Note: the PDK is modified. The flow below ran on IHP SG13G2 with a modified .lib file, in which the cells' delays, pin capacitances and power were randomly rescaled. The results are therefore not those of the original IHP SG13G2. The other PDK files (.lef, .gds, wire RC) are unchanged.

[src/rtl/pipe_ctrl.sv]
`default_nettype none
// ============================================================================
// Module      : pipe_ctrl
// Description : Pipeline hazard controller. Provides operand forwarding
//               selects, load-use stall/bubble, taken-branch flushes and a
//               RUN/MC_WAIT handshake with a multi-cycle execution unit,
//               including timeout abort.
//               Optional performance counters are enabled by defining
//               PIPE_CTRL_PERF_EN; otherwise stall_cnt/flush_cnt read 0.
// Revision    : 1.0 - initial release
// ============================================================================
module pipe_ctrl #(
  parameter logic [7:0] MC_TIMEOUT = 8'd255
) (
  input  logic        clk,
  input  logic        rst,
  input  logic [4:0]  id_rs1,
  input  logic [4:0]  id_rs2,
  input  logic        id_uses_rs1,
  input  logic        id_uses_rs2,
  input  logic        ex_valid,
  input  logic [4:0]  ex_rs1,
  input  logic [4:0]  ex_rs2,
  input  logic [4:0]  ex_rd,
  input  logic        ex_reg_write,
  input  logic        ex_mem_read,
  input  logic        ex_branch_taken,
  input  logic        ex_mc_req,
  input  logic        mc_done,
  input  logic [4:0]  mem_rd,
  input  logic        mem_reg_write,
  input  logic [4:0]  wb_rd,
  input  logic        wb_reg_write,
  output logic        stall_if,
  output logic        stall_id,
  output logic        stall_ex,
  output logic        bubble_ex,
  output logic        flush_if_id,
  output logic        flush_id_ex,
  output logic [1:0]  fwd_a_sel,
  output logic [1:0]  fwd_b_sel,
  output logic        mc_start,
  output logic        mc_err,
  output logic        busy,
  output logic [31:0] stall_cnt,
  output logic [31:0] flush_cnt
);

  typedef enum logic [0:0] {
    ST_RUN     = 1'b0,
    ST_MC_WAIT = 1'b1
  } state_t;

  // Last timer value of a wait; reaching it without mc_done aborts.
  localparam logic [7:0] C_TMO_LAST = MC_TIMEOUT - 8'd1;

  state_t     r_state;
  state_t     w_state_nxt;
  logic [7:0] r_timer;
  logic       r_mc_err;
  logic       w_err_nxt;
  logic       w_load_use;
  logic       w_redirect;

  // ex_reg_write only matters to later stages; the hazard checks here are
  // driven by ex_mem_read for loads.
  logic       w_unused;
  assign w_unused = ex_reg_write;

  assign w_load_use = ex_valid & ex_mem_read & (ex_rd != 5'd0) &
                      (((ex_rd == id_rs1) & id_uses_rs1) |
                       ((ex_rd == id_rs2) & id_uses_rs2));
  assign w_redirect = ex_valid & ex_branch_taken;

  // Forwarding selects: youngest producer (MEM) wins over WB; x0 never forwards.
  always_comb begin
    fwd_a_sel = 2'b00;
    fwd_b_sel = 2'b00;
    if (mem_reg_write && (mem_rd != 5'd0) && (mem_rd == ex_rs1))
      fwd_a_sel = 2'b01;
    else if (wb_reg_write && (wb_rd != 5'd0) && (wb_rd == ex_rs1))
      fwd_a_sel = 2'b10;
    if (mem_reg_write && (mem_rd != 5'd0) && (mem_rd == ex_rs2))
      fwd_b_sel = 2'b01;
    else if (wb_reg_write && (wb_rd != 5'd0) && (wb_rd == ex_rs2))
      fwd_b_sel = 2'b10;
  end

  // Next-state and hazard outputs; redirect dominates load-use and mc_start.
  always_comb begin
    w_state_nxt = r_state;
    w_err_nxt   = 1'b0;
    stall_if    = 1'b0;
    stall_id    = 1'b0;
    stall_ex    = 1'b0;
    bubble_ex   = 1'b0;
    flush_if_id = 1'b0;
    flush_id_ex = 1'b0;
    mc_start    = 1'b0;
    case (r_state)
      ST_RUN: begin
        if (w_redirect) begin
          flush_if_id = 1'b1;
          flush_id_ex = 1'b1;
        end else begin
          if (w_load_use) begin
            stall_if  = 1'b1;
            stall_id  = 1'b1;
            bubble_ex = 1'b1;
          end
          if (ex_valid && ex_mc_req) begin
            mc_start = 1'b1;
            if (!mc_done)
              w_state_nxt = ST_MC_WAIT;
          end
        end
      end
      ST_MC_WAIT: begin
        if (mc_done) begin
          w_state_nxt = ST_RUN;
        end else if (r_timer == C_TMO_LAST) begin
          w_state_nxt = ST_RUN;
          w_err_nxt   = 1'b1;
        end else begin
          stall_if = 1'b1;
          stall_id = 1'b1;
          stall_ex = 1'b1;
        end
      end
      default: w_state_nxt = ST_RUN;
    endcase
  end

  // State register, wait timer and registered abort pulse.
  always_ff @(posedge clk or posedge rst) begin
    if (rst) begin
      r_state  <= ST_RUN;
      r_timer  <= 8'd0;
      r_mc_err <= 1'b0;
    end else begin
      r_state  <= w_state_nxt;
      r_mc_err <= w_err_nxt;
      if (r_state == ST_MC_WAIT)
        r_timer <= r_timer + 8'd1;
      else
        r_timer <= 8'd0;
    end
  end

  assign mc_err = r_mc_err;
  assign busy   = (r_state == ST_MC_WAIT);

`ifdef PIPE_CTRL_PERF_EN
  logic [31:0] r_stall_cnt;
  logic [31:0] r_flush_cnt;

  // Free-running event counters; wrap naturally at 32 bits.
  always_ff @(posedge clk or posedge rst) begin
    if (rst) begin
      r_stall_cnt <= 32'd0;
      r_flush_cnt <= 32'd0;
    end else begin
      if (stall_if)
        r_stall_cnt <= r_stall_cnt + 32'd1;
      if (flush_if_id)
        r_flush_cnt <= r_flush_cnt + 32'd1;
    end
  end

  assign stall_cnt = r_stall_cnt;
  assign flush_cnt = r_flush_cnt;
`else
  assign stall_cnt = 32'd0;
  assign flush_cnt = 32'd0;
`endif

endmodule
`default_nettype wire

[config.mk]
export PLATFORM = ihp-sg13g2
export DESIGN_NAME = pipe_ctrl
export DESIGN_NICKNAME = d
export VERILOG_FILES = /design/src/rtl/pipe_ctrl.sv
export SDC_FILE = /design/constraint.sdc
export NUM_CORES = 1
export LEC_CHECK = 0
export ABC_CLOCK_PERIOD_IN_PS = 800
export BUFFER_PORTS_ARGS = -buffer_cell sg13g2_buf_4
export CAP_MARGIN = 20
export CORE_MARGIN = 22
export CORE_UTILIZATION = 30
export CTS_BUF_LIST = sg13g2_buf_4 sg13g2_buf_8
export CTS_CLUSTER_SIZE = 7
export DETAILED_ROUTE_END_ITERATION = 8
export GPL_TIMING_DRIVEN = 1
export LIB_FILES = /design/modified/sg13g2_stdcell_typ_1p20V_25C.lib
export PLACE_DENSITY_LB_ADDON = 0.05
export RECOVER_POWER = 50
export SLEW_MARGIN = 20
export SYNTH_ARGS = -nofsm -noshare
export SYNTH_HDL_FRONTEND = slang
export SYNTH_SLANG_ARGS = --single-unit
[constraint.sdc]
create_clock -name clk -period 0.8 [get_ports clk]
set_clock_uncertainty 0.15 [all_clocks]
set_input_delay 0.08 -clock clk [delete_from_list [all_inputs] [get_ports clk]]
set_output_delay 0.08 -clock clk [all_outputs]
set_load 0.01 [all_outputs]
[ihp-sg13g2_excerpts/config.mk]
# Excerpt of ihp-sg13g2/config.mk
# A value set with ?= is a default, which the design's own settings replace.
export DONT_USE_CELLS += \
sg13g2_lgcp_1 \
sg13g2_sighold \
sg13g2_slgcp_1 \
sg13g2_dfrbp_2
export IO_PLACER_V ?= Metal2
export IO_PLACER_H ?= Metal3
export MIN_ROUTING_LAYER    ?= Metal2
export MAX_ROUTING_LAYER    ?= Metal5
[ihp-sg13g2_excerpts/tech.lef]
# Excerpt of ihp-sg13g2/lef/sg13g2_tech.lef
LAYER Metal1
  TYPE ROUTING ;
  DIRECTION HORIZONTAL ;
  PITCH 0.42 ;
  WIDTH 0.16 ;
END Metal1
LAYER Metal2
  TYPE ROUTING ;
  DIRECTION VERTICAL ;
  PITCH 0.48 ;
  WIDTH 0.20 ;
END Metal2
LAYER Metal3
  TYPE ROUTING ;
  DIRECTION HORIZONTAL ;
  PITCH 0.42 ;
  WIDTH 0.20 ;
END Metal3
LAYER Metal4
  TYPE ROUTING ;
  DIRECTION VERTICAL ;
  PITCH 0.48 ;
  WIDTH 0.20 ;
END Metal4
LAYER Metal5
  TYPE ROUTING ;
  DIRECTION HORIZONTAL ;
  PITCH 0.42 ;
  WIDTH 0.20 ;
END Metal5
# Excerpt of ihp-sg13g2/lef/sg13g2_stdcell.lef
SITE CoreSite
  CLASS CORE ;
  SIZE 0.48 BY 3.78 ;
END CoreSite
[ihp-sg13g2_excerpts/setRC.tcl]
# Excerpt of ihp-sg13g2/setRC.tcl
# kohm/um and pF/um, for estimates until the routed wires are extracted.
set_layer_rc -layer Metal2 -resistance 2.53519E-03 -capacitance 1.69121E-04
set_layer_rc -layer Metal3 -resistance 1.54329E-03 -capacitance 1.82832E-04
set_layer_rc -layer Metal4 -resistance 6.31424E-04 -capacitance 1.66454E-04
set_layer_rc -layer Metal5 -resistance 6.84051E-04 -capacitance 8.57431E-05
set_wire_rc -signal -resistance 2.07259E-03 -capacitance 1.73072E-04
set_wire_rc -clock -resistance 2.48603E-03 -capacitance 1.44812E-04
[ihp-sg13g2_excerpts/modified/cells.lib]
/* Modified .lib (not the original IHP SG13G2 values) */
/* An excerpt, not the whole library; the values are the modified ones that the flow read. It holds,
   for a selection of cell families, the type with the most instances after synthesis of run 1. Some
   cells of the worst setup path after layout of run 1 are included. Some of that path's arcs have
   their delay table, with only the index points near the path's slews and loads. Of an arc's
   conditions, only those that set its delay on the path are kept. The other tables are samples, cut
   to their first index points. Everything else is left out. */
/* /design/modified/sg13g2_stdcell_typ_1p20V_25C.lib (modified) */
library (sg13g2_stdcell_typ_1p20V_25C) {
  delay_model : table_lookup;
  capacitive_load_unit (1,pf);
  leakage_power_unit : "1pW";
  time_unit : "1ns";
  voltage_unit : "1V";
  nom_voltage : 1.2;
  power_lut_template (POWER_7x7ds1) {
    variable_1 : input_transition_time;
    variable_2 : total_output_net_capacitance;
  }
  lu_table_template (TIMING_DELAY_7x7ds1) {
    variable_1 : input_net_transition;
    variable_2 : total_output_net_capacitance;
  }
  power_lut_template (passive_POWER_7x1ds1) {
    variable_1 : input_transition_time;
  }
  cell (sg13g2_a22oi_1) {
    area : 10.8486;
    cell_leakage_power : 143.031;
    pin (Y) {
      direction : "output";
      function : "!((A1*A2)+(B1*B2))";
      max_capacitance : 0.3;
      timing () {
        related_pin : "A1";
        timing_sense : negative_unate;
        timing_type : combinational;
        cell_rise (TIMING_DELAY_7x7ds1) {
          index_1 ("0.0186, 0.0966");
          index_2 ("0.001, 0.0234, 0.039");
          values ( \
            "0.0470455, 0.161429, 0.239895", \
            "0.0713644, 0.190405, 0.269195" \
          );
        }
      }
    }
    pin (A1) {
      direction : "input";
      capacitance : 0.00288636;
      rise_capacitance : 0.00286493;
      fall_capacitance : 0.00290778;
    }
    pin (A2) {
      direction : "input";
      capacitance : 0.00287899;
      rise_capacitance : 0.00292677;
      fall_capacitance : 0.00283123;
    }
    pin (B1) {
      direction : "input";
      capacitance : 0.00282522;
      rise_capacitance : 0.0029528;
      fall_capacitance : 0.00269765;
    }
    pin (B2) {
      direction : "input";
      capacitance : 0.00280431;
      rise_capacitance : 0.00286327;
      fall_capacitance : 0.00274536;
    }
  }
  cell (sg13g2_and2_1) {
    area : 9.072;
    cell_leakage_power : 143.114;
    pin (X) {
      direction : "output";
      function : "(A*B)";
      max_capacitance : 0.3;
    }
    pin (A) {
      direction : "input";
      capacitance : 0.00213575;
      rise_capacitance : 0.00213727;
      fall_capacitance : 0.00213422;
    }
    pin (B) {
      direction : "input";
      capacitance : 0.00213034;
      rise_capacitance : 0.00217518;
      fall_capacitance : 0.0020855;
    }
  }
  cell (sg13g2_and3_1) {
    area : 12.7008;
    pin (X) {
      direction : "output";
      function : "(A*B*C)";
      max_capacitance : 0.3;
      timing () {
        related_pin : "C";
        timing_sense : positive_unate;
        timing_type : combinational;
        cell_rise (TIMING_DELAY_7x7ds1) {
          index_1 ("0.0186, 0.0966");
          index_2 ("0.001, 0.0234, 0.039");
          values ( \
            "0.0658982, 0.114127, 0.142355", \
            "0.08448, 0.133127, 0.161292" \
          );
        }
      }
    }
    pin (A) {
      direction : "input";
      capacitance : 0.00213;
      rise_capacitance : 0.00212402;
      fall_capacitance : 0.00213598;
    }
    pin (B) {
      direction : "input";
      capacitance : 0.0021121;
      rise_capacitance : 0.00214749;
      fall_capacitance : 0.00207672;
    }
    pin (C) {
      direction : "input";
      capacitance : 0.00211888;
      rise_capacitance : 0.00216435;
      fall_capacitance : 0.00207341;
    }
  }
  cell (sg13g2_buf_1) {
    area : 7.2576;
    cell_leakage_power : 120.246;
    pin (X) {
      direction : "output";
      function : "A";
      max_capacitance : 0.3;
      internal_power () {
        related_pin : "A";
        rise_power (POWER_7x7ds1) {
          index_1 ("0.0186, 0.0966");
          index_2 ("0.001, 0.0234");
          values ( \
            "0.00720017, 0.00771677", \
            "0.00685824, 0.00728168" \
          );
        }
      }
    }
    pin (A) {
      direction : "input";
      capacitance : 0.00190125;
      rise_capacitance : 0.00192589;
      fall_capacitance : 0.0018766;
    }
  }
  cell (sg13g2_buf_4) {
    area : 14.5152;
    pin (X) {
      direction : "output";
      function : "A";
      max_capacitance : 1.2;
      timing () {
        related_pin : "A";
        timing_sense : positive_unate;
        timing_type : combinational;
        cell_fall (TIMING_DELAY_7x7ds1) {
          index_1 ("0.0186, 0.0966, 0.174");
          index_2 ("0.001, 0.0936");
          values ( \
            "0.0480823, 0.0975174", \
            "0.0768807, 0.127092", \
            "0.0958843, 0.147702" \
          );
        }
      }
    }
    pin (A) {
      direction : "input";
      capacitance : 0.00310981;
      rise_capacitance : 0.00324173;
      fall_capacitance : 0.00297789;
    }
  }
  cell (sg13g2_dfrbpq_1) {
    area : 48.9888;
    cell_leakage_power : 714.722;
    pin (Q) {
      direction : "output";
      function : "IQ";
      max_capacitance : 0.3;
    }
    pin (CLK) {
      direction : "input";
      capacitance : 0.0026312;
      rise_capacitance : 0.00282088;
      fall_capacitance : 0.00240989;
      internal_power () {
        rise_power (passive_POWER_7x1ds1) {
          index_1 ("0.0186, 0.0966");
          values ( \
            "0.0104945, 0.0101275" \
          );
        }
      }
    }
    pin (D) {
      direction : "input";
      capacitance : 0.00134864;
      rise_capacitance : 0.00133905;
      fall_capacitance : 0.00135823;
    }
    pin (RESET_B) {
      direction : "input";
      capacitance : 0.00483233;
      rise_capacitance : 0.00484176;
      fall_capacitance : 0.00482446;
    }
    ff (IQ,IQN) {
      clear : "RESET_B'";
      clocked_on : "CLK";
      next_state : "D";
    }
  }
  cell (sg13g2_dfrbpq_2) {
    area : 50.8032;
    pin (Q) {
      direction : "output";
      function : "IQ";
      max_capacitance : 0.6;
      timing () {
        related_pin : "CLK";
        timing_sense : non_unate;
        timing_type : rising_edge;
        cell_rise (TIMING_DELAY_7x7ds1) {
          index_1 ("0.0186, 0.0966");
          index_2 ("0.001, 0.0468");
          values ( \
            "0.108861, 0.155509", \
            "0.133268, 0.17991" \
          );
        }
      }
    }
    pin (CLK) {
      direction : "input";
      capacitance : 0.00264011;
      rise_capacitance : 0.00283012;
      fall_capacitance : 0.00241842;
    }
    pin (D) {
      direction : "input";
      capacitance : 0.00135212;
      rise_capacitance : 0.00134266;
      fall_capacitance : 0.00136158;
    }
    pin (RESET_B) {
      direction : "input";
      capacitance : 0.00487418;
      rise_capacitance : 0.00488403;
      fall_capacitance : 0.00486599;
    }
    ff (IQ,IQN) {
      clear : "RESET_B'";
      clocked_on : "CLK";
      next_state : "D";
    }
  }
  cell (sg13g2_inv_1) {
    area : 5.4432;
    cell_leakage_power : 78.124;
    pin (Y) {
      direction : "output";
      function : "!(A)";
      max_capacitance : 0.3;
      timing () {
        related_pin : "A";
        timing_sense : negative_unate;
        timing_type : combinational;
        cell_rise (TIMING_DELAY_7x7ds1) {
          index_1 ("0.0186, 0.0966, 0.174");
          index_2 ("0.001, 0.0234, 0.039");
          values ( \
            "0.0152179, 0.0628237, 0.0948214", \
            "0.0294767, 0.0942605, 0.127533", \
            "0.0365999, 0.119162, 0.156315" \
          );
        }
      }
    }
    pin (A) {
      direction : "input";
      capacitance : 0.00217926;
      rise_capacitance : 0.00221859;
      fall_capacitance : 0.00213994;
    }
  }
  cell (sg13g2_nand3_1) {
    area : 9.072;
    cell_leakage_power : 131.649;
    pin (Y) {
      direction : "output";
      function : "!(A*B*C)";
      max_capacitance : 0.3;
    }
    pin (A) {
      direction : "input";
      capacitance : 0.00293737;
      rise_capacitance : 0.00297405;
      fall_capacitance : 0.00290068;
    }
    pin (B) {
      direction : "input";
      capacitance : 0.00306968;
      rise_capacitance : 0.00317721;
      fall_capacitance : 0.00296215;
    }
    pin (C) {
      direction : "input";
      capacitance : 0.00303875;
      rise_capacitance : 0.00316226;
      fall_capacitance : 0.00291525;
    }
  }
  cell (sg13g2_nand3b_1) {
    area : 12.7008;
    pin (Y) {
      direction : "output";
      function : "!(!A_N*B*C)";
      max_capacitance : 0.3;
      timing () {
        related_pin : "B";
        timing_sense : negative_unate;
        timing_type : combinational;
        cell_rise (TIMING_DELAY_7x7ds1) {
          index_1 ("0.0186, 0.0966");
          index_2 ("0.001, 0.0234");
          values ( \
            "0.0239246, 0.0764611", \
            "0.0467705, 0.112021" \
          );
        }
      }
    }
    pin (A_N) {
      direction : "input";
      capacitance : 0.00226701;
      rise_capacitance : 0.00229757;
      fall_capacitance : 0.00223644;
    }
    pin (B) {
      direction : "input";
      capacitance : 0.00303255;
      rise_capacitance : 0.00314037;
      fall_capacitance : 0.00292473;
    }
    pin (C) {
      direction : "input";
      capacitance : 0.00304964;
      rise_capacitance : 0.00317337;
      fall_capacitance : 0.0029259;
    }
  }
  cell (sg13g2_nand4_1) {
    area : 10.8864;
    pin (Y) {
      direction : "output";
      function : "!(A*B*C*D)";
      max_capacitance : 0.3;
      timing () {
        related_pin : "A";
        timing_sense : negative_unate;
        timing_type : combinational;
        cell_fall (TIMING_DELAY_7x7ds1) {
          index_1 ("0.0186, 0.0966, 0.174");
          index_2 ("0.001, 0.0234");
          values ( \
            "0.0468566, 0.193692", \
            "0.0682927, 0.220991", \
            "0.0833965, 0.248251" \
          );
        }
      }
    }
    pin (A) {
      direction : "input";
      capacitance : 0.00292845;
      rise_capacitance : 0.00296052;
      fall_capacitance : 0.00289637;
    }
    pin (B) {
      direction : "input";
      capacitance : 0.00307055;
      rise_capacitance : 0.00316912;
      fall_capacitance : 0.00297196;
    }
    pin (C) {
      direction : "input";
      capacitance : 0.00308965;
      rise_capacitance : 0.00320119;
      fall_capacitance : 0.00297811;
    }
    pin (D) {
      direction : "input";
      capacitance : 0.00305933;
      rise_capacitance : 0.0031837;
      fall_capacitance : 0.00293497;
    }
  }
  cell (sg13g2_nor2_1) {
    area : 7.2576;
    cell_leakage_power : 150.921;
    pin (Y) {
      direction : "output";
      function : "!(A+B)";
      max_capacitance : 0.3;
      timing () {
        related_pin : "A";
        timing_sense : negative_unate;
        timing_type : combinational;
        cell_rise (TIMING_DELAY_7x7ds1) {
          index_1 ("0.0186, 0.0966");
          index_2 ("0.001, 0.0234");
          values ( \
            "0.0243298, 0.100292", \
            "0.0380541, 0.118343" \
          );
        }
      }
    }
    pin (A) {
      direction : "input";
      capacitance : 0.00231092;
      rise_capacitance : 0.00228926;
      fall_capacitance : 0.00233258;
    }
    pin (B) {
      direction : "input";
      capacitance : 0.00221849;
      rise_capacitance : 0.00227451;
      fall_capacitance : 0.00216246;
    }
  }
  cell (sg13g2_o21ai_1) {
    area : 9.072;
    cell_leakage_power : 153.234;
    pin (Y) {
      direction : "output";
      function : "!((A1+A2)*B1)";
      max_capacitance : 0.3;
      timing () {
        related_pin : "B1";
        timing_sense : negative_unate;
        timing_type : combinational;
        when : "(!A1 * A2)";
        cell_fall (TIMING_DELAY_7x7ds1) {
          index_1 ("0.0186, 0.0966, 0.174");
          index_2 ("0.001, 0.0234");
          values ( \
            "0.0238154, 0.0978284", \
            "0.0400286, 0.128626", \
            "0.0486381, 0.154953" \
          );
        }
      }
    }
    pin (A1) {
      direction : "input";
      capacitance : 0.0032704;
      rise_capacitance : 0.00336025;
      fall_capacitance : 0.00318055;
    }
    pin (A2) {
      direction : "input";
      capacitance : 0.00324038;
      rise_capacitance : 0.00342171;
      fall_capacitance : 0.00305905;
    }
    pin (B1) {
      direction : "input";
      capacitance : 0.00311334;
      rise_capacitance : 0.00320063;
      fall_capacitance : 0.00302605;
    }
  }
  cell (sg13g2_or4_1) {
    area : 14.5152;
    cell_leakage_power : 134.038;
    pin (X) {
      direction : "output";
      function : "(A+B+C+D)";
      max_capacitance : 0.3;
      timing () {
        related_pin : "A";
        timing_sense : positive_unate;
        timing_type : combinational;
        cell_rise (TIMING_DELAY_7x7ds1) {
          index_1 ("0.0186, 0.0966, 0.174");
          index_2 ("0.001, 0.0234, 0.039");
          values ( \
            "0.0655235, 0.133075, 0.175935", \
            "0.107311, 0.174714, 0.217588", \
            "0.136187, 0.204788, 0.247506" \
          );
        }
      }
    }
    pin (A) {
      direction : "input";
      capacitance : 0.00217379;
      rise_capacitance : 0.00218486;
      fall_capacitance : 0.00216273;
    }
    pin (B) {
      direction : "input";
      capacitance : 0.00209761;
      rise_capacitance : 0.00212709;
      fall_capacitance : 0.00206813;
    }
    pin (C) {
      direction : "input";
      capacitance : 0.00207009;
      rise_capacitance : 0.00211291;
      fall_capacitance : 0.00202727;
    }
    pin (D) {
      direction : "input";
      capacitance : 0.00200112;
      rise_capacitance : 0.00208872;
      fall_capacitance : 0.00191353;
    }
  }
  cell (sg13g2_tielo) {
    area : 7.2576;
    cell_leakage_power : 90.2429;
    pin (L_LO) {
      direction : "output";
      function : "0";
    }
  }
  cell (sg13g2_xor2_1) {
    area : 14.5152;
    cell_leakage_power : 177.424;
    pin (X) {
      direction : "output";
      function : "(A^B)";
      max_capacitance : 0.3;
      timing () {
        related_pin : "A";
        timing_sense : non_unate;
        timing_type : combinational;
        cell_rise (TIMING_DELAY_7x7ds1) {
          index_1 ("0.0186, 0.0966");
          index_2 ("0.001, 0.0234, 0.039");
          values ( \
            "0.0434574, 0.141094, 0.207964", \
            "0.0646313, 0.165588, 0.232676" \
          );
        }
      }
      internal_power () {
        related_pin : "B";
        rise_power (POWER_7x7ds1) {
          index_1 ("0.0186, 0.0966, 0.174");
          index_2 ("0.001, 0.0234, 0.039");
          values ( \
            "0.0104644, 0.00984779, 0.00952902", \
            "0.00943816, 0.00935641, 0.00915045", \
            "0.00920895, 0.00924014, 0.00908899" \
          );
        }
      }
    }
    pin (A) {
      direction : "input";
      capacitance : 0.00637725;
      rise_capacitance : 0.00645315;
      fall_capacitance : 0.00630134;
    }
    pin (B) {
      direction : "input";
      capacitance : 0.00570053;
      rise_capacitance : 0.00579061;
      fall_capacitance : 0.00561044;
    }
  }
}
The following results are with the modified .lib, not the original.
Word-level counts from Yosys, hierarchy flattened
Cells that the tools add are included.
{ "word_totals": {"register_bits": 10, "input_bits": 47, "output_inout_bits": 77} }
{ "op_classes": {"add_sub_neg": 1, "eq_ne": 7, "muxes": 24, "n_bitwise": 8, "reduce_logical": 10} }
{ "ops": {"columns": ["op", "count"], "rows": [
  ["$eq 5x5->1", 6],
  ["$mux 1", 17],
  ["$reduce_bool 5->1", 3],
  ["$add 8x1->8 const B", 1],
  ["$eq 8x8->1 const B", 1],
  ["$mux 2", 4],
  ["$mux 8", 1],
  ["$logic_and 1x1->1", 7],
  ["$and 1x1->1", 6],
  ["$pmux 1 s2", 2],
  ["$not 1->1", 1],
  ["$or 1x1->1", 1]
]} }

Depth between registers and ports, before layout
Gate-level depths: netlist of run 1.
{ "logic_depth": {"depth_word": 7, "ltp_mapped": 5, "mapped_depth_nobuf": 4} }

Least setup slack after synthesis of run 1
No wires, ideal clock.
{ "synth_timing": {"path_type": "input-to-output", "from": "input ex_rd[2]", "to": "output stall_if", "arrival_ns": 0.509, "path_slack_ns": 0.061, "stages": 5, "path_buffers": 1, "cell_sequence": "xor2_1 > nor4_1 > a22oi_1 > o21ai_1 > buf_1"} }
{ "synth_between": {"elab_chain_cells": 7, "word_cells_on_any_way": 11, "classes_between": "eq/ne (2); mux (3); bitwise (5); reduce/logical (1)"} }
{ "synth_lines": {"columns": ["element", "line_no", "rtl"], "rows": [
  ["start, declared", "24", "input logic [4:0] ex_rd,"],
  ["$eq 5x5->1 (on tied branches)", "71, 72", null],
  ["$and 1x1->1 (on tied branches)", "71, 72", null],
  ["$or 1x1->1", "71", "(((ex_rd == id_rs1) & id_uses_rs1) |"],
  ["$and 1x1->1 *", "70", "assign w_load_use = ex_valid & ex_mem_read & (ex_rd != 5'd0) &"],
  ["$mux 1 * (2 in a row)", null, null],
  ["$pmux 1 s2 *", null, null],
  ["end, declared", "34", "output logic stall_if,"]
]} }
Mark *: on every way between the ends. The rest lies on a longest branch, timed or not.

Worst setup path after layout of run 1
{ "layout_timing": {"from": "register r_timer[6]", "to": "output stall_if"} }
{ "layout_between": {"elab_chain_cells": 4} }
{ "layout_lines": {"columns": ["element", "line_no", "rtl"], "rows": [
  ["start, declared", "59", "logic [7:0] r_timer;"],
  ["start signal, assigned", "144", "r_timer <= r_timer + 8'd1;"],
  ["$eq 8x8->1", "121", "end else if (r_timer == C_TMO_LAST) begin"],
  ["$mux 1", "121", null],
  ["$mux 1", "119", "if (mc_done) begin"],
  ["$pmux 1 s2", "100", "case (r_state)"]
]} }
Every way passes these cells.

Use of the excerpt's cells after synthesis of run 1
{ "synth_cells_by_type": {"columns": ["cell_type", "count", "area_um2"], "rows": [
  ["buf_1", 66, 479.0],
  ["xor2_1", 27, 391.9],
  ["dfrbpq_1", 10, 489.9],
  ["nor2_1", 9, 65.3],
  ["nand3_1", 5, 45.4],
  ["inv_1", 5, 27.2],
  ["or4_1", 4, 58.1],
  ["o21ai_1", 4, 36.3],
  ["and2_1", 3, 27.2],
  ["and3_1", 2, 25.4],
  ["nand3b_1", 1, 12.7],
  ["nand4_1", 1, 10.9],
  ["a22oi_1", 1, 10.8],
  ["tielo", 1, 7.3],
  ["types not in the excerpt (8)", 26, 323.0],
  ["total", 165, 2010.3]
]} }

Worst setup path after layout of run 1, arc by arc
Extracted parasitics: loads include the wires, and delays are computed at the effective capacitance, not at the whole load.
{ "layout_path_start": {"path_type": "reg-to-output", "launch_clock_arrival_ns": 0.1218} }
{ "layout_path_arcs": {"columns": ["cell_type", "arc", "edges", "wire_delay_in_ns", "input_slew_ns", "load_pF", "arc_delay_ns"], "rows": [
  ["dfrbpq_2", "CLK -> Q", "rise -> rise", 0.0000, 0.0292, 0.0068, 0.1180],
  ["and3_1", "C -> X", "rise -> rise", 0.0001, 0.0190, 0.0094, 0.0839],
  ["nand4_1", "A -> Y", "rise -> fall", 0.0001, 0.0348, 0.0072, 0.0926],
  ["nand3b_1", "B -> Y", "fall -> rise", 0.0001, 0.0945, 0.0109, 0.0747],
  ["o21ai_1", "B1 -> Y", "rise -> fall", 0.0001, 0.0585, 0.0091, 0.0616],
  ["buf_4", "A -> X", "fall -> fall", 0.0001, 0.0556, 0.0149, 0.0692]
]} }
{ "layout_capture": {"arrival_ns": 0.6224, "t_required_ns": 0.5700, "path_slack_ns": -0.0524} }

The following results are with the modified .lib, not the original.
==> metrics.cfg, run 1 <==
[global_routing]
grt_pass1_wl_um=8892
overflow=0
grt_pass1_vias=1135
grt_max_degree=7
antenna_found_initial=0
grt.total_usage=0.05324

[placed_design]
hpwl_um=5843
place_area_um2=2967
place_ws_ns=-0.06479
place.gp.congestion=0.5608
place_inst=238
port_buffers=58

[synth]
synth_top_area_frac=0.2437
netlist_area_um2=2010
syn_area_per_cell_um2=12.18
yosysSeqAreaShare=0.2437
ys_top_cells_by_area=dfrbpq_1 24%, buf_1 24%, xor2_1 19%
yosysTopAreaCell=dfrbpq_1
synth_ff_type=dfrbpq_1
netlist_instances=165
ys_types=22
synthTopCellsByCount=66 x buf_1, 27 x xor2_1, 10 x dfrbpq_1, 10 x xnor2_1, 9 x nor2_1
synth_most_common_cell=buf_1
yosysWarnings=1
synth_seq_cells=10

[cells_and_area]
multiInputGateArea_um2=1051
fin_area_um2=3279
n_antenna_cell=0
fillers=379
stdcell_count=254
syn2layout_area_growth_pct=63.09
seq_area_um2=497.1
layout-drive-gt1-share=0.2953
nNetsFinal=303

[route]
wl_um=6497
dr_wl_metal4_um=25
drt-vias-per-instance=4.106
ant_nets=0
drtPass1Iterations=4
avgRoutedWirePerCell_um=25.58
route.detailed.drc=0
wl_metal3_um=2442
vias=1043
drt_iter0_drc=36
metal2_length_um=4029

[sta]
maxSlewHeadroom=0.9493
drv_fanout=0
holdWs_ns=-0.03292
rsz0062_at_grt=true
hold_viol=1
slew_violations=0
finalSetupViolCount=13
max_freq_ghz=1.173
fin_ws_ns=-0.05242
finalCriticalPeriod_ns=0.8524
tightest_slew_ns=0.1272
fin_crit_sh=1.066

[hold_path]
hold_path_end=busy$_DFF_PP0_
hold_depth=4
hold_path.class=input port to register
hold_path_startpoint=ex_branch_taken

[clock_tree]
cts_sinks=10
cts_made_buffers=3
clock-root-buffer=buf_4
clk_pin_slew_worst_paths_ns=0.03
clock_latency_ns=0.12
cts_tree=built
clockBufferDepth=2
holdBufCountCts=3
cts_htree_levels=1

[worst_setup_path]
startpoint_type=register
critPathKind=register to output port
rr_endpoint=busy$_DFF_PP0_
required_ns=0.57
cp_slowest_cell=dfrbpq_2
slowest_delay_ns=0.12
crit_path_cell_trace=and3_1 -> nand4_1 -> nand3b_1 -> o21ai_1 -> buf_4
critPathMaxFanout=3
end_kind=output port
worstReg2RegStart=r_timer[6]$_DFF_PP0_
reg2reg_slack_ns=0.06
reg2reg_depth=6
cp.arrival_ns=0.62

[power_and_ir_drop]
leakage_nw=330.0
power.density_nw_per_um2=435.2
finalPower_mw=1.427
worst_ir_drop_vdd_uv=4811

[die]
ios=124
well_tap_count=0
core-area_um2=6477
dieArea_um2=15840
die_y_um=125.9
die_x_um=125.9
rows=21
initial_core_util=0.3104

[outcome]
violations=negative hold slack, negative setup slack
status=finished, violations left

[run]
max_cap_viol_count=0

[how the worst max path moves through the flow]
stage / startpoint / to / slack (ns) / depth (start not counted)
final: r_timer[6]$_DFF_PP0_ / stall_if / -0.05 / 5
after global placement: mem_rd[2] / fwd_a_sel[1] / -0.05 / 6
after global routing: r_timer[6]$_DFF_PP0_ / stall_id / -0.11 / 5
after detailed placement: mem_rd[2] / fwd_a_sel[1] / -0.06 / 6
after CTS: r_timer[5]$_DFF_PP0_ / stall_if / -0.07 / 5
after floorplan: ex_rd[2] / stall_if / 0.06 / 5
[final cells by class]
type	instances	area share
Inverter	5	0.008301
Timing Repair Buffer	89	0.3647
Clock buffer	3	0.01328
Sequential cell	10	0.1516
Tie cell	64	0.1417
Multi-Input combinational cell	83	0.3204
[registers in the layout, summed over array words and instances (netlist names)]
| register | count |
|---|---|
| mc_err | 1 |
| r_timer | 8 |
| busy | 1 |
[cells in the final DEF (no fill, tap or decap), drive strengths merged]
cell	n
a22oi	1
and2	3
and3	2
and4	1
buf	88
dfrbpq	10
dlygate4sd2	1
dlygate4sd3	3
inv	5
nand2	4
nand2b	1
nand3	5
nand3b	1
nand4	1
nor2	9
nor2b	1
nor3	2
nor4	7
o21ai	4
or4	4
tielo	64
xnor2	10
xor2	27
[worst max-delay path: cells and delay by family (launching register included)]
family	cells	cell delay, ns
simple gates	3	0.24
flops	1	0.12
buf+inv	1	0.07
compound gates	1	0.06
[routing by layer]
layer | up-vias | track usage | share of wire
Metal5 | - | 0 | 0
Metal4 | 0 | 0 | 0.0038
Metal3 | 8 | 0.07521 | 0.38
Metal2 | 444 | 0.1470 | 0.62
Metal1 | 591 | - | -
[cells by family (layout without fill, tap and decap cells)]
logic type,count (synthesis),after routing,synth area share
AND/OR/NAND/NOR,41,41,0.2103
other,1,64,0.003610
XOR/XNOR,37,37,0.2672
flip-flops,10,10,0.2437
AO/OA/AOI/OAI,5,5,0.02345
buffers and inverters,71,97,0.2518
[through the flow]
stage | utilization | hold slack [ns] | TNS [ns]
after global placement | 0.4580 | 0.02530 | -0.1488
after CTS | 0.4765 | -0.01723 | -0.3438
final | 0.5062 | -0.03292 | -0.3119
after floorplan | - | -0.03502 | 0
after detailed placement | 0.4580 | 0.02419 | -0.2135
after global routing | 0.5062 | -0.02405 | -0.7369
[report_power, final]
group          internal (mW)  switching [mW]
Clock                  0.173          0.0997
Sequential             0.651         0.00297
Combinational          0.298           0.201
[repair_timing]
item	in CTS	in global routing
endpoints found under the setup margin	7	9
gates resized for setup	3	16
pin swaps	2	14
hold endpoints to repair	3	1
setup buffers	3	7
No activity file was read; power rests on OpenSTA's default activity.
==> run 2: changes to the inputs <==
--- a/config.mk
+++ b/config.mk
@@ -17,6 +17,7 @@
 export LIB_FILES = /design/modified/sg13g2_stdcell_typ_1p20V_25C.lib
 export PLACE_DENSITY_LB_ADDON = 0.05
 export RECOVER_POWER = 50
+export REMOVE_ABC_BUFFERS = 1
 export SLEW_MARGIN = 20
 export SYNTH_ARGS = -nofsm -noshare
 export SYNTH_HDL_FRONTEND = slang
The following results are with the modified .lib, not the original.
==> metrics.cfg, run 2 (same netlist as run 1, synthesis figures left out) <==
[worst_setup_path]
worst_path_dominant_cell_family=simple AND/OR/NAND/NOR gates
cp.arrival_ns=0.65
critPathKind=register to output port
startpoint_type=register
crit_path_cell_trace=and3_1 -> nand4_1 -> nand3b_1 -> o21ai_1 -> buf_4
end_kind=output port
slowest_delay_ns=0.12
required_ns=0.57
worstReg2RegStart=r_timer[6]$_DFF_PP0_
worstSetupStartpoint=r_timer[6]$_DFF_PP0_
critPathMaxFanout=2
path_buf_inv=1
cp_slowest_cell=dfrbpq_2

[cells_and_area]
syn2layout_area_growth_pct=60.20
n_antenna_cell=0
fillers=405
largest_register_ffs=8
multiInputGateArea_um2=1040
final_common_cell=tielo
layout_common_cells=64 x tielo, 57 x buf_4, 27 x xor2_1, 22 x buf_1, 10 x xnor2_1
layout-drive-gt1-share=0.2937
top_register=r_timer
seq_area_um2=493.5
nNetsFinal=301

[clock_tree]
cts_tree=built
clock_latency_ns=0.12
clk_pin_slew_worst_paths_ns=0.03
cts_made_buffers=3
clockBufferDepth=2
clock-root-buffer=buf_4
cts_htree_levels=1
cts_sinks=10

[placed_design]
place.gp.congestion=0.6186
place_ws_ns=-0.05262
hpwl_um=5957
port_buffers=58

[route]
vias=1061
wl_um=6733
dr_wl_metal4_um=46
drt-vias-per-instance=4.210
avgRoutedWirePerCell_um=26.72
ant_nets=0
route.detailed.drc=0
wl_metal3_um=2766
metal2_length_um=3920
drt_iter0_drc=34
drtPass1Iterations=4

[global_routing]
grt_pass1_vias=1217
grt.total_usage=0.05588
grt_pass1_wl_um=9237
overflow=0
antenna_found_initial=0
grt_max_degree=7

[die]
die_y_um=125.9
die_x_um=125.9
core-area_um2=6477
initial_core_util=0.3104
dieArea_um2=15840
ios=124
rows=21
well_tap_count=0

[power_and_ir_drop]
finalPower_mw=1.411
worst_ir_drop_vdd_uv=2583
leakage_nw=325.8
power.density_nw_per_um2=438.0

[sta]
tightest_slew_ns=0.1308
finalSetupViolCount=7
fin_ws_ns=-0.07925
fin_setup_tns_ns=-0.4199
finalCriticalPeriod_ns=0.8793
rsz0062_at_grt=true
fin_crit_sh=1.099
maxSlewHeadroom=0.9478
drv_fanout=0
hold_viol=0
slew_violations=0
max_freq_ghz=1.137

[hold_path]
hold_path_startpoint=ex_branch_taken
hold_path.class=input port to register

[outcome]
violations=negative setup slack
status=finished, violations left

[run]
max_cap_viol_count=0

-- run 2: cell type report --
| type | instances | area share |
|---|---|---|
| clock buffer | 3 | 0.01352 |
| inverter | 5 | 0.009014 |
| multi-input combinational | 83 | 0.3228 |
| sequential | 10 | 0.1532 |
| tie | 64 | 0.1442 |
| timing repair buffer | 87 | 0.3572 |
-- run 2: repair_timing --
item / in CTS / in global routing
hold buffers: 2 / 0
endpoints found under the hold margin: 2 / 0
pin swaps: 6 / 9
setup buffers: 6 / 6
endpoints found under the setup margin: 5 / 10
gates resized for setup: 7 / 11
cloned: 0 / 0
-- run 2: where the power goes --
part	switching, mW	internal [mW]	total [mW]
registers	0.00415	0.651	0.655
logic	0.203	0.288	0.491
clock network	0.0912	0.173	0.264
total	0.298	1.11	1.41
-- run 2: worst register-to-register path, stage by stage (launching register included) --
cell	delay [ns]
dfrbpq_2	0.12
and3_1	0.08
nand4_1	0.12
nand3b_1	0.07
buf_2	0.06
buf_2	0.05
o21ai_1	0.03
-- run 2: through the flow --
| stage | area (um^2) | instances | hold WS (ns) | util |
|---|---|---|---|---|
| floorplan | 1989 | 162 | -0.03502 | - |
| global placement | 2963 | 238 | 0.02733 | 0.4574 |
| detailed placement | 2963 | 238 | 0.02754 | 0.4574 |
| CTS | 3144 | 249 | 0.01421 | 0.4854 |
| global route | 3221 | 252 | 0.01642 | 0.4972 |
| finish | 3221 | 252 | 0.01031 | 0.4972 |
-- run 2: path summary, 6_finish.rpt --
check / end / slack [ns] / cells after the start
max in group asynchronous: r_timer[5]$_DFF_PP0_ / 0.21 / 3
min reg2reg: r_timer[0]$_DFF_PP0_ / 0.05 / 1
max: stall_if / -0.08 / 5
max reg2reg: busy$_DFF_PP0_ / 0.05 / 6
min: busy$_DFF_PP0_ / 0.01 / 5
min in group asynchronous: r_timer[3]$_DFF_PP0_ / 0.11 / 2
-- run 2: routing by layer --
metal | track usage | share of wire | up-vias
Metal3 | 0.08512 | 0.41 | 8
Metal5 | 0 | 0 | -
Metal4 | 0 | 0.0068 | 0
Metal1 | - | - | 588
Metal2 | 0.1461 | 0.58 | 465
==> run 3: changes to the inputs <==
--- a/config.mk
+++ b/config.mk
@@ -16,7 +16,6 @@
 export GPL_TIMING_DRIVEN = 1
 export LIB_FILES = /design/modified/sg13g2_stdcell_typ_1p20V_25C.lib
 export PLACE_DENSITY_LB_ADDON = 0.05
-export RECOVER_POWER = 50
 export REMOVE_ABC_BUFFERS = 1
 export SLEW_MARGIN = 20
 export SYNTH_ARGS = -nofsm -noshare
The following results are with the modified .lib, not the original.
==> metrics.cfg, run 3 (same netlist as run 1, synthesis figures left out) <==
[outcome]
status=finished, violations left
violations=negative setup slack

[global_routing]
overflow=0
antenna_found_initial=0
grt.total_usage=0.05588
grt_max_degree=7
grt_pass1_vias=1217
grt_pass1_wl_um=9237

[power_and_ir_drop]
internal_power_mw=1.114
leakage_nw=325.7
swShare=0.2108
power_frac_comb=0.349
finalPower_mw=1.411
clkPwrFrac=0.187
power.density_nw_per_um2=437.0
switchingPower_mw=0.2974
seqPwrFrac=0.464
worst_ir_drop_vdd_uv=2582

[cells_and_area]
fin_util=0.4986
fillers=403
stdcell_count=252
n_antenna_cell=0
syn2layout_area_growth_pct=60.65
largest_register_ffs=8
multiInputGateArea_um2=1040
layout-drive-gt1-share=0.3056
layout_common_cells=64 x tielo, 59 x buf_4, 27 x xor2_1, 20 x buf_1, 10 x xnor2_1
top_register=r_timer
nNetsFinal=301
final_common_cell=tielo
fin_area_um2=3230
seq_area_um2=493.5

[clock_tree]
clk_pin_slew_worst_paths_ns=0.03
clock_latency_ns=0.12
clock-root-buffer=buf_4
cts_made_buffers=3
cts_tree=built
clockBufferDepth=2
cts_sinks=10
cts_htree_levels=1

[die]
well_tap_count=0
core-area_um2=6477
rows=21
dieArea_um2=15840
die_y_um=125.9
die_x_um=125.9
ios=124
initial_core_util=0.3104

[worst_setup_path]
end_kind=output port
startpoint_type=register
critPathKind=register to output port
cp.arrival_ns=0.65
required_ns=0.57
slowest_delay_ns=0.12
critPathMaxFanout=2
crit_path_cell_trace=and3_1 -> nand4_1 -> nand3b_1 -> o21ai_1 -> buf_4
cp_slowest_cell=dfrbpq_2

[placed_design]
hpwl_um=5957
place_inst=238
place.gp.congestion=0.6186
place_area_um2=2963
port_buffers=58

[sta]
slew_violations=0
max_freq_ghz=1.135
finalSetupViolCount=7
drv_fanout=0
rsz0062_at_grt=true
hold_viol=0
fin_ws_ns=-0.08075
fin_crit_sh=1.101
maxSlewHeadroom=0.9545
holdWs_ns=0.01054
tightest_slew_ns=0.1142
finalCriticalPeriod_ns=0.8808

[route]
vias=1058
avgRoutedWirePerCell_um=26.72
ant_nets=0
drtPass1Iterations=4
wl_um=6734
route.detailed.drc=0
drt-vias-per-instance=4.198
drt_iter0_drc=39

[hold_path]
hold_path.class=input port to asynchronous set/reset pin

[run]
max_cap_viol_count=0

## run 3: layer usage
| metal | global-route usage | routed length [um] | vias up |
|---|---|---|---|
| Metal1 | - | - | 588 |
| Metal2 | 0.1461 | 3944 | 460 |
| Metal3 | 0.08512 | 2748 | 10 |
| Metal4 | 0 | 41 | 0 |
| Metal5 | 0 | 0 | - |
## run 3: layout make-up
class / instances / share of cell area
Clock buffer: 3 / 0.01348
Inverter: 5 / 0.008989
Multi-Input combinational cell: 83 / 0.3219
Sequential cell: 10 / 0.1528
Tie cell: 64 / 0.1438
Timing Repair Buffer: 87 / 0.3590
## run 3: path summary, 6_finish.rpt
check | startpoint | to | slack (ns) | cells after the start
min in group clk | ex_branch_taken | busy$_DFF_PP0_ | 0.01 | 5
min | rst | r_timer[3]$_DFF_PP0_ | 0.01 | 2
max in group asynchronous | rst | r_timer[5]$_DFF_PP0_ | 0.36 | 3
min reg2reg | r_timer[0]$_DFF_PP0_ | r_timer[0]$_DFF_PP0_ | 0.05 | 1
max reg2reg | r_timer[6]$_DFF_PP0_ | busy$_DFF_PP0_ | 0.05 | 6
max | r_timer[6]$_DFF_PP0_ | stall_if | -0.08 | 5
## run 3: stage by stage
| stage | setup slack, ns | setup TNS [ns] |
|---|---|---|
| CTS | -0.09858 | -0.4776 |
| floorplan | 0.08493 | 0 |
| detailed placement | -0.05262 | -0.1860 |
| global route | -0.1534 | -0.8368 |
| finish | -0.08075 | -0.4244 |
| global placement | -0.04582 | -0.1696 |
## run 3: power groups by stage
stage	clock network (mW)	registers [mW]	logic (mW)
after floorplan	0	0.660	0.180
after global placement	0	0.660	0.421
after detailed placement	0	0.660	0.424
after CTS	0.274	0.655	0.453
after global routing	0.291	0.655	0.531
final	0.264	0.655	0.492
## run 3: worst max-delay path, delay by kind of cell, from the launching register on
kind / cells / cell delay (ns)
buf+inv: 1 / 0.07
simple gates: 3 / 0.27
flops: 1 / 0.12
compound gates: 1 / 0.07
## run 3: timing repair
action,in CTS,in global routing
setup buffers,6,6
endpoints found under the hold margin,2,0
pin swaps,6,9
gates resized for setup,7,11
setup endpoints to repair,5,10
hold buffers,2,0
